$ cat src/rtl/fetch_stage.sv
// Instruction-fetch stage: owns the PC, captures imem_rdata into the IF/ID register
// toward decode, and takes redirects from later stages. A misaligned redirect locks into a sticky fault.
module fetch_stage #(
  parameter logic [31:0] RESET_PC = 32'h0000_0000
) (
  input  logic        clk,
  input  logic        reset,
  input  logic        fetch_en,
  output logic [31:0] imem_addr,
  input  logic [31:0] imem_rdata,
  output logic        id_valid,
  input  logic        id_ready,
  output logic [31:0] id_instr,
  output logic [31:0] id_pc,
  output logic [31:0] id_pc_plus4,
  input  logic        redirect_valid,
  input  logic [31:0] redirect_pc,
  output logic        fault,
  output logic [31:0] fault_pc,
  output logic [1:0]  o_dbg_state
);

  typedef enum logic [1:0] {
    S_IDLE  = 2'd0,
    S_RUN   = 2'd1,
    S_FAULT = 2'd2
  } state_t;

  state_t      r_state;
  state_t      w_next_state;
  logic [31:0] r_pc;
  logic        r_id_valid;
  logic [31:0] r_id_instr;
  logic [31:0] r_id_pc;
  logic [31:0] r_id_pc_plus4;
  logic        r_fault;
  logic [31:0] r_fault_pc;
  logic        w_capture;
  logic        w_redirect_ok;
  logic        w_redirect_bad;
  logic [31:0] w_pc_plus4;

  // State register
  always_ff @(posedge clk or posedge reset) begin
    if (reset) r_state <= S_IDLE;
    else       r_state <= w_next_state;
  end

  // Next-state logic; an aligned redirect in IDLE keeps us in IDLE so a start vector can be set first
  always_comb begin
    w_next_state = r_state;
    case (r_state)
      S_IDLE: begin
        if (w_redirect_bad)                   w_next_state = S_FAULT;
        else if (!redirect_valid && fetch_en) w_next_state = S_RUN;
      end
      S_RUN: begin
        if (w_redirect_bad) w_next_state = S_FAULT;
      end
      default: w_next_state = S_FAULT;
    endcase
  end

  // Handshake: an IF/ID transfer happens on any rising edge where id_valid && id_ready;
  // once id_valid is raised, the contents stay bit-stable until that edge or a flush.
  always_comb begin
    w_redirect_ok  = 1'b0;
    w_redirect_bad = 1'b0;
    w_capture      = 1'b0;
    w_pc_plus4     = r_pc + 32'd4;
    if (r_state != S_FAULT && redirect_valid) begin
      w_redirect_ok  = (redirect_pc[1:0] == 2'b00);
      w_redirect_bad = (redirect_pc[1:0] != 2'b00);
    end
    w_capture = (r_state == S_RUN) && fetch_en && !redirect_valid && (!r_id_valid || id_ready);
  end

  always_ff @(posedge clk or posedge reset) begin
    if (reset) begin
      r_pc          <= RESET_PC;
      r_id_valid    <= 1'b0;
      r_id_instr    <= 32'd0;
      r_id_pc       <= 32'd0;
      r_id_pc_plus4 <= 32'd0;
      r_fault       <= 1'b0;
      r_fault_pc    <= 32'd0;
    end else if (w_redirect_ok) begin
      r_pc       <= redirect_pc;
      r_id_valid <= 1'b0;
    end else if (w_redirect_bad) begin
      r_fault    <= 1'b1;
      r_fault_pc <= redirect_pc;
      r_id_valid <= 1'b0;
    end else if (w_capture) begin
      r_id_instr    <= imem_rdata;
      r_id_pc       <= r_pc;
      r_id_pc_plus4 <= w_pc_plus4;
      r_id_valid    <= 1'b1;
      r_pc          <= w_pc_plus4;
    end else if (r_id_valid && id_ready) begin
      r_id_valid <= 1'b0;
    end
  end

  assign imem_addr   = r_pc;
  assign id_valid    = r_id_valid;
  assign id_instr    = r_id_instr;
  assign id_pc       = r_id_pc;
  assign id_pc_plus4 = r_id_pc_plus4;
  assign fault       = r_fault;
  assign fault_pc    = r_fault_pc;
  assign o_dbg_state = r_state;

endmodule

$ cat config.mk
export PLATFORM = ihp-sg13g2
export DESIGN_NAME = fetch_stage
export DESIGN_NICKNAME = d
export VERILOG_FILES = /design/src/rtl/fetch_stage.sv
export SDC_FILE = /design/constraint.sdc
export NUM_CORES = 1
export LEC_CHECK = 0
export ABC_CLOCK_PERIOD_IN_PS = 6300
export BUFFER_PORTS_ARGS = -buffer_cell sg13g2_buf_4
export CAP_MARGIN = 5
export CORE_MARGIN = 24
export CORE_UTILIZATION = 30
export DETAILED_ROUTE_END_ITERATION = 8
export GPL_ROUTABILITY_DRIVEN = 0
export SETUP_SLACK_MARGIN = 0.5
export SYNTH_ARGS = -nofsm -noshare
export SYNTH_HDL_FRONTEND = slang
export SYNTH_SLANG_ARGS = --single-unit
$ cat constraint.sdc
create_clock -name clk -period 6.3 [get_ports clk]
set_clock_uncertainty 0.2 [all_clocks]
set_input_delay 0.315 -clock clk [delete_from_list [all_inputs] [get_ports clk]]
set_output_delay 0.315 -clock clk [all_outputs]
set_load 0.01 [all_outputs]
==> results.toml, run 1 <==
[drt]
drc_errors = 0
wl_metal4_um = 174
routedLengthmetal2_mm = 16.62
vias_per_cell = 5.831
via_count = 5411
drtIter0Drc = 214
drt_pass1_iterations = 4
routed-wl-metal3_mm = 15.65
wl_mm = 32.45
ant_nets = 0
post_drt_wl_per_cell_um = 34.96

[clock_network]
numCtsBuffers = 49
clock_latency_ns = 0.37
cts_resized = 0
clock_path_buffers = 3
cts-root-buf = "buf_8"
htree_levels = 5
path_clk_slew_ns = 0.03
cts.sinks = 158
cts_tree = "built"

[synthesis]
yosysWarnings = 1
yosys.area.top_type = "dfrbpq_1"
synth_seq_area_share_pct = 62.40
synthFlopType = "dfrbpq_1"
yosysUniqueCellTypes = 29
synth_seq_cells = 158
synth_top_area_share_pct = 62.40
synth_area_mm2 = 0.01241
postSynthCellCount = 569
synth.avg_cell_area_um2 = 21.80
synth_area_leaders = "dfrbpq_1, mux2_1, o21ai_1"

[pwr]
seqPwrFrac_pct = 51.1
finalPower_mw = 3.611
p_clk_share_pct = 30.5
intPower_mw = 2.834
p_per_area_mw_per_mm2 = 197.3
p_leak_nw = 1579
irDropWorstVdd_mv = 3.185
p_sw_share_pct = 21.47
p_switching_mw = 0.7752
p_comb_share_pct = 18.4

[die]
rows = 53
die-area_mm2 = 0.06317
fp.dieH_um = 251.3
die_w_um = 251.3
n_tap_cell = 0
initial_core_util_pct = 30.50
ios = 233
fp.coreArea_mm2 = 0.04068

[cells_and_area]
drive_gt1_share_pct = 29.85
multi_input_area_mm2 = 0.004090
fillers = 2292
seq_area_mm2 = 0.007740
final_core_util_pct = 44.98
antenna_cells = 0
fin_cells = 928
syn_to_final_growth_pct = 47.51
nNetsFinal = 997

[setup_path]
regToRegSetupSlack_ns = 4.19
worstPathMaxFanout = 8
critical_path_arrival_ns = 2.19
startpoint_type = "primary input"
end_kind = "flop"
worstSetupPathType = "in2reg"
crit_required_ns = 6.35

[status]
violations = "max-fanout violations"
status = "finished, violations left"

[timing]
final_hold_viol_count = 0
rsz0062_at_grt = "false"
holdWs_ns = 0.02459
drv_fanout = 1
slew_headroom_pct = 79.98
worstMarginPinSlew_ns = 0.5021
fmax_mhz = 467.6
maxSlewViolCount = 0
min_period_ns = 2.139
finalSetupTns_ns = 0
finalSetupViolations = 0
fin_crit_sh_pct = 33.95

[grt]
grt_first_pass_wirelength_mm = 46.81
grt_max_degree = 17
grt_pass1_vias = 5945
antenna_found_initial = 0
grt_usage_pct = 6.724
overflow = 0

[run]
maxCapViolCount = 0

[placed_design]
dpl.hpwl_mm = 25.10
dpl.cell_count = 809
numPortBuffers = 226

[min_path]
hold_class = "in2reg"
## cell usage in the layout, fill, tap and decap left out
master,netlist,layout
nand2_1,61,61
buf_16,0,16
nand2b_1,5,5
nor2b_1,2,2
inv_1,6,8
o21ai_1,61,61
nor2_1,20,20
a21o_1,1,1
dfrbpq_1,158,158
buf_4,4,226
nor4_1,3,3
buf_8,4,33
and4_1,1,1
nand3b_1,1,1
nand4_1,10,10
nand3_1,15,15
nor3_1,4,4
nor3_2,1,1
dlygate4sd3_1,0,68
mux2_1,89,89
or3_1,2,2
and2_1,5,5
xnor2_1,11,11
and3_1,3,3
a22oi_1,27,27
a21oi_1,3,3
tielo,1,6
mux2_2,1,1
buf_1,39,67
xor2_1,20,20
## path summary, 6_finish.rpt
check	start	endpoint	depth (start not counted)
max	redirect_valid	id_instr[16]$_DFFE_PP0P_	8
min	fetch_en	o_dbg_state[0]$_DFFE_PP0P_	4
max reg2reg	imem_addr[5]$_DFFE_PP0P_	id_pc_plus4[24]$_DFFE_PP0P_	6
min reg2reg	id_pc_plus4[13]$_DFFE_PP0P_	id_pc_plus4[13]$_DFFE_PP0P_	2
max in group asynchronous	reset	id_instr[30]$_DFFE_PP0P_	6
min in group asynchronous	reset	imem_addr[14]$_DFFE_PP0P_	2
## stage by stage
stage	cell area [um^2]	setup WS (ns)
final	18300	4.161
after global routing	18300	3.975
after CTS	18300	4.143
after detailed placement	15670	4.087
after global placement	15670	4.155
after floorplan	12440	2.888
## synth_stat cells, drive strengths merged, types with 2 or more instances
cell / number
nor3: 5
nor2: 20
o21ai: 61
nand2: 61
nand4: 10
dfrbpq: 158
a21oi: 3
and2: 5
and3: 3
nor4: 3
buf: 58
xor2: 20
inv: 6
nand3: 15
a22oi: 27
or3: 2
nand2b: 5
mux2: 90
xnor2: 11
nor2b: 2
## cell type report
cell class / instances / area share [%]
flip-flops and latches: 158 / 42.30
repair buffers: 361 / 26.65
multi-input cells: 346 / 22.35
clock buffers: 49 / 8.220
tie cells: 6 / 0.2380
inverters: 6 / 0.1785
clock inverters: 2 / 0.05949
## layer usage
| metal | part of all wire, % | track usage, % |
|---|---|---|
| Metal2 | 51 | 15.84 |
| Metal3 | 48 | 11.48 |
| Metal4 | 0.54 | 0 |
| Metal5 | 0 | 0 |
## repair_timing
action                    4_1_cts  5_1_grt
hold endpoints to repair       96        0
hold buffers                   68        0
setup buffers                   0        0
## state kept, by name, indices dropped and copies added, names as in the netlist
register / cells
id_pc: 30
id_pc_plus4: 30
o_dbg_state: 2
id_instr: 32
id_valid: 1
fault: 1
fault_pc: 32
imem_addr: 30
## power groups by stage
stage	clock network [mW]	registers, mW	logic [mW]
floorplan	0	1.84	0.268
global placement	0	1.85	0.641
detailed placement	0	1.86	0.646
CTS	1.11	1.85	0.676
global route	1.16	1.88	0.721
finish	1.10	1.85	0.665
## critical path, cell delays in order
cell,delay [ns]
dlygate4sd3_1,0.37
buf_4,0.09
nor2b_1,0.11
and3_1,0.30
buf_1,0.26
buf_1,0.26
buf_1,0.27
mux2_1,0.21
## cells by family (layout without fill, tap and decap cells)
group	Yosys count	in the layout	share of synthesized area, %
AOI/OAI and AO/OA	92	92	7.145
DFF	158	158	62.40
and+or+nand+nor	133	133	9.011
xor gates and xnor gates	31	31	3.628
buffers and inverters	64	418	4.578
muxes	90	90	13.18
other	1	6	0.05851
(Power assumes the default switching activity.)
==> inputs of run 2 (changes only) <==
Settings changed: ABC_AREA set to 1, ABC_CLOCK_PERIOD_IN_PS 6300 to 2200.
Clock period 6.3 ns to 2.2 ns, I/O delays scaled along.
==> run 2 against run 1 <==
Effect of this change:
- critical path depth rose by 12
- sequential power rose to 2.9 times the previous value
- largest power group unchanged
- non-clock buffer count increased by 33
- count of clock-buffer cells in the layout is 1 higher
- the run ends with max-fanout violations, negative setup slack unresolved
- register-to-register slack got worse by 4.3 ns
- synthesized area decreased by 3.2%
- design area up 1.7%
- core utilization rose by 2.4 points
- highest routed layer unchanged
- final cell count grew 12%
==> results.toml, run 2 <==
[setup_path]
worstPathMaxFanout = 3
r2r-start = "imem_addr[3]$_DFFE_PP0P_"
cp_cell_sequence = "nand2_2, nor3_2, nand4_1, buf_4, nor3_2, nand4_1, buf_2, nor3_2, nand4_1, buf_2, nor3_2, nand4_1, buf_4, nor2_2, nand2_2, nor2_2, nand3_1, nand2b_2, nand2_2, nand2_1"
critical_path_arrival_ns = 2.32
regToRegSetupSlack_ns = -0.09
crit_buf_inv = 4
critPathTopFamily = "simple AND/OR/NAND/NOR gates"
end_kind = "flop"
cp_slowest_stage_delay_ns = 0.18
critPathSlowestCell = "dfrbpq_2"
worstSetupPathType = "reg2reg"
r2r_end = "imem_addr[31]$_DFFE_PP0P_"
startpoint_type = "flop"
ff2ff_path_depth = 20
crit_required_ns = 2.24

[cells_and_area]
mostFrequentLayoutCell = "buf_4"
final_cell_mix = "buf_4, dfrbpq_1, nand2_1"
nNetsFinal = 1109
syn_to_final_growth_pct = 54.96
antenna_cells = 0
final_area_mm2 = 0.01860
drive_gt1_share_pct = 31.89

[timing]
drv_fanout = 1
maxSlewViolCount = 0
fin_crit_sh_pct = 103.9
rsz0062_at_grt = "true"
worstMarginPinSlew_ns = 0.4489
min_period_ns = 2.286
finalSetupViolations = 11
fmax_mhz = 437.4
timing.final.ws_setup_ns = -0.08615
slew_headroom_pct = 82.10
final_hold_viol_count = 0

[clock_network]
htree_levels = 5
clock_latency_ns = 0.38
path_clk_slew_ns = 0.03
cts.sinks = 158
cts_tree = "built"
numCtsBuffers = 49
clock_path_buffers = 3
cts-root-buf = "buf_8"

[status]
status = "finished, violations left"
violations = "max-fanout violations, negative setup slack"

[min_path]
min_to = "fault$_DFFE_PP0P_"
min_path_cells = 1
worstHoldStart = "fault$_DFFE_PP0P_"
hold_class = "reg2reg"

[synthesis]
synth_seq_cells = 158
synth_top_area_share_pct = 64.48
synth.avg_cell_area_um2 = 19.24
yosys.area.top_type = "dfrbpq_1"
synth_area_leaders = "dfrbpq_1, mux2_1, nand2_1"
synthFlopType = "dfrbpq_1"
yosysUniqueCellTypes = 23
synth_area_mm2 = 0.01200
netlist_top_cells_count = "dfrbpq_1, nand2_1, inv_1, mux2_1, o21ai_1"
yosysWarnings = 1
synth_seq_area_share_pct = 64.48
postSynthCellCount = 624
synth.most_common_cell = "dfrbpq_1"

[die]
ios = 233
die-area_mm2 = 0.06152
die_w_um = 248.0
initial_core_util_pct = 30.58
rows = 52
fp.dieH_um = 248.0
n_tap_cell = 0
fp.coreArea_mm2 = 0.03925

[drt]
wl_mm = 32.28
maxUsedRoutingLayer = "Metal4"
routed-wl-metal3_mm = 15.30
drc_errors = 0
drtIter0Drc = 208
vias_per_cell = 5.354
via_count = 5574
drt_pass1_iterations = 4
ant_nets = 0
wl_metal4_um = 903
routedLengthmetal2_mm = 16.07
post_drt_wl_per_cell_um = 31.00

[grt]
grt_pass1_vias = 6205
grt_usage_pct = 6.978
grt_max_degree = 17
overflow = 0
antenna_found_initial = 0
grt_first_pass_wirelength_mm = 47.64

[placed_design]
post-place-ws_ns = -0.1629
dpl.hpwl_mm = 24.96
numPortBuffers = 226
postPlaceCellArea_mm2 = 0.01575

[pwr]
p_per_area_mw_per_mm2 = 577.2
p_leak_nw = 1470
irDropWorstVdd_mv = 10.07

[run]
maxCapViolCount = 0
run 2: changes by cell type after synthesis, sizes merged, moves of 10 or more:
| cell | change |
|---|---|
| nand2 | +65 |
| nand3 | +33 |
| a22oi | -24 |
| mux2 | -26 |
| buf | -24 |
| xor2 | -20 |
| inv | +78 |
| a21oi | +12 |
| xnor2 | -10 |
run 2: worst max-delay path by stage:
| stage | end | cells past startpoint | from |
|---|---|---|---|
| 4_1_cts | id_pc_plus4[28]$_DFFE_PP0P_ | 20 | imem_addr[3]$_DFFE_PP0P_ |
| 3_3_place_gp | imem_addr[31]$_DFFE_PP0P_ | 19 | imem_addr[3]$_DFFE_PP0P_ |
| 2_1_floorplan | imem_addr[31]$_DFFE_PP0P_ | 16 | imem_addr[3]$_DFFE_PP0P_ |
| 5_1_grt | id_pc_plus4[28]$_DFFE_PP0P_ | 20 | imem_addr[3]$_DFFE_PP0P_ |
| 6_report | imem_addr[31]$_DFFE_PP0P_ | 20 | imem_addr[3]$_DFFE_PP0P_ |
| 3_5_place_dp | id_pc_plus4[28]$_DFFE_PP0P_ | 19 | imem_addr[3]$_DFFE_PP0P_ |
run 2: layout make-up:
type	instances	area, um^2
Inverter	84	475.4
Clock inverter	2	10.89
Sequential cell	158	7746
Timing Repair Buffer	394	5198
Multi-Input combinational cell	347	3616
Tie cell	6	43.55
Clock buffer	50	1511
Fill cell	2199	20650
run 2: cell families (layout without fill, tap and decap cells):
family / after synthesis / in the layout / share of synthesized area, %
AOI/OAI and AO/OA: 76 / 76 / 5.818
xor gates and xnor gates: 1 / 1 / 0.1209
buffers and inverters: 118 / 530 / 5.895
DFF: 158 / 158 / 64.48
muxes: 64 / 64 / 9.674
other: 1 / 6 / 0.06046
and+or+nand+nor: 206 / 206 / 13.95
run 2: layer usage:
metal   global-route usage, %  vias to the layer above
Metal1                      -                     2991
Metal2                  15.75                     2513
Metal3                  12.19                       70
Metal4                 0.3303                        0
Metal5                      0                        -
run 2: report_power, final:
group / switching (mW) / internal (mW)
logic: 0.955 / 1.30
clock network: 0.958 / 2.16
registers: 0.381 / 4.98
total: 2.29 / 8.44
run 2: stage by stage:
| step | setup TNS, ns | util (%) | power (mW) | cells | hold WS (ns) |
|---|---|---|---|---|---|
| finish | -0.6027 | 47.39 | 10.74 | 1041 | 0.08903 |
| global route | -4.313 | 47.39 | 11.21 | 1041 | 0.03943 |
| CTS | -1.120 | 47.19 | 10.82 | 1035 | 0.07588 |
| detailed placement | -1.379 | 40.13 | 7.572 | 907 | 0.08240 |
| global placement | -0.7241 | 40.13 | 7.555 | 907 | 0.08197 |
| floorplan | -0.1299 | - | 6.099 | 629 | 0.009423 |
run 2: timing repair:
action,4_1_cts,5_1_grt
endpoints found under the setup margin,55,63
pin swaps,3,3
setup buffers,6,6
hold buffers,70,0
resized for setup,19,9
endpoints found under the hold margin,101,0
==> inputs of run 3 (changes only) <==
Settings changed: RECOVER_POWER set to 50, TNS_END_PERCENT set to 100.
==> run 3 against run 2 <==
Effect of this change:
- the run still ends with max-fanout violations, negative setup slack unresolved
- first-iteration DRC count is 0.96% lower
- die area unchanged
- design area down 4.6%
- final cell count unchanged
- core utilization shrank 2.2 points
- clock power is essentially flat
- largest cell class unchanged
- highest routed layer unchanged
==> results.toml, run 3 (synthesis results as in run 2) <==
[cells_and_area]
fillers = 2281
final_cell_mix = "buf_1, dfrbpq_1, nand2_1"
syn_to_final_growth_pct = 47.88
final_core_util_pct = 45.23
fin_cells = 1041
nNetsFinal = 1109
mostFrequentLayoutCell = "buf_1"
drive_gt1_share_pct = 18.73
antenna_cells = 0

[min_path]
worstHoldStart = "id_pc[12]$_DFFE_PP0P_"
hold_class = "reg2reg"

[drt]
vias_per_cell = 5.407
drc_errors = 0
via_count = 5629
drtIter0Drc = 206
wl_mm = 32.40
drt_pass1_iterations = 4
ant_nets = 0
post_drt_wl_per_cell_um = 31.12

[grt]
antenna_found_initial = 0
use_metal3_pct = 12.19
grt_max_degree = 17
metal4_usage_pct = 0.3303
grt_first_pass_wirelength_mm = 47.64
grt_usage_pct = 6.978
overflow = 0
grt_pass1_vias = 6205
top_usage_layer = "Metal2"
metal2_usage_pct = 15.75

[timing]
maxSlewViolCount = 0
slew_headroom_pct = 81.34
rsz0062_at_grt = "true"
final_hold_viol_count = 0
finalSetupViolations = 11
fin_crit_sh_pct = 103.9
min_period_ns = 2.286
drv_fanout = 1
worstMarginPinSlew_ns = 0.4680
fmax_mhz = 437.4
timing.final.ws_setup_ns = -0.08619

[setup_path]
worstPathMaxFanout = 3
worstSetupPathType = "reg2reg"
worstSetupStartpoint = "imem_addr[3]$_DFFE_PP0P_"
end_kind = "flop"
r2r-start = "imem_addr[3]$_DFFE_PP0P_"
critical_path_arrival_ns = 2.32
startpoint_type = "flop"
crit_required_ns = 2.24

[clock_network]
clock_latency_ns = 0.38
cts.sinks = 158
numCtsBuffers = 49
clock_path_buffers = 3
cts_tree = "built"
path_clk_slew_ns = 0.03
cts-root-buf = "buf_8"
htree_levels = 5

[pwr]
intPower_mw = 8.102
p_sw_share_pct = 21.82
p_per_area_mw_per_mm2 = 583.9
p_clk_share_pct = 30.1
irDropWorstVdd_mv = 8.134
p_comb_share_pct = 18.5
p_leak_nw = 1491
seqPwrFrac_pct = 51.4
p_switching_mw = 2.262

[die]
fp.coreArea_mm2 = 0.03925
initial_core_util_pct = 30.58
die_w_um = 248.0
fp.dieH_um = 248.0
rows = 52
n_tap_cell = 0
ios = 233
die-area_mm2 = 0.06152

[status]
status = "finished, violations left"
violations = "max-fanout violations, negative setup slack"

[placed_design]
dpl.hpwl_mm = 24.96
post-place-ws_ns = -0.1629
dpl.cell_count = 907
numPortBuffers = 226

[run]
maxCapViolCount = 0
-- run 3: cell types whose count changed in the layout (fill, tap and decap cells not counted) --
cell	delta
dlygate4sd2_1	+19
inv_4	-1
inv_1	+1
buf_1	+117
buf_2	-1
buf_4	-135
-- run 3: path summary, 6_finish.rpt --
path / to / slack, ns / cells after the start
worst max-delay path: imem_addr[31]$_DFFE_PP0P_ / -0.09 / 20
worst max register to register: imem_addr[31]$_DFFE_PP0P_ / -0.09 / 20
worst min register to register: id_pc[12]$_DFFE_PP0P_ / 0.09 / 2
min in group asynchronous: id_pc_plus4[23]$_DFFE_PP0P_ / 0.68 / 4
max in group asynchronous: id_pc[31]$_DFFE_PP0P_ / 0.75 / 5
worst min-delay path: id_pc[12]$_DFFE_PP0P_ / 0.09 / 2
-- run 3: per-layer routing --
layer	up-vias	wire, um
Metal1	2988	-
Metal5	-	0
Metal2	2579	16260
Metal4	0	745
Metal3	62	15400
-- run 3: area by class of cell --
| class | count | area [um^2] | share of cell area [%] |
|---|---|---|---|
| Sequential cell | 158 | 7746 | 43.63 |
| Timing Repair Buffer | 394 | 4355 | 24.53 |
| Multi-Input combinational cell | 347 | 3616 | 20.37 |
| Clock buffer | 50 | 1511 | 8.514 |
| Inverter | 84 | 469.9 | 2.647 |
| Tie cell | 6 | 43.55 | 0.2453 |
| Clock inverter | 2 | 10.89 | 0.06132 |
-- run 3: worst max-delay path: stages, from the launching register on --
cell	delay [ns]
dfrbpq_2	0.18
nand2_2	0.06
nor3_2	0.09
nand4_1	0.12
buf_4	0.11
nor3_2	0.08
nand4_1	0.10
buf_2	0.11
nor3_2	0.10
nand4_1	0.10
buf_2	0.11
nor3_2	0.08
nand4_1	0.13
buf_4	0.12
nor2_2	0.06
nand2_2	0.06
nor2_2	0.07
nand3_1	0.12
nand2b_2	0.05
nand2_2	0.06
nand2_1	0.03
-- run 3: stage by stage --
| stage | setup TNS [ns] | hold WS [ns] | area [um^2] | power, mW |
|---|---|---|---|---|
| 2_1_floorplan | -0.1299 | 0.009423 | 12060 | 6.099 |
| 3_3_place_gp | -0.7241 | 0.08197 | 15750 | 7.555 |
| 3_5_place_dp | -1.379 | 0.08240 | 15750 | 7.572 |
| 4_1_cts | -1.120 | 0.07588 | 18520 | 10.82 |
| 5_1_grt | -4.312 | 0.03943 | 17750 | 10.83 |
| 6_report | -0.6042 | 0.08664 | 17750 | 10.37 |
-- run 3: power groups by stage --
stage	Sequential [mW]	Combinational, mW	Clock (mW)
2_1_floorplan	5.46	0.639	0
3_3_place_gp	5.37	2.18	0
3_5_place_dp	5.38	2.19	0
4_1_cts	5.36	2.30	3.16
5_1_grt	5.40	2.12	3.31
6_report	5.33	1.92	3.12
-- run 3: repair_timing --
action	CTS	global route
hold buffers	70	0
resized for setup	19	9
setup endpoints to repair	55	63
pin swaps	3	3
setup buffers	6	6
hold endpoints to repair	101	0
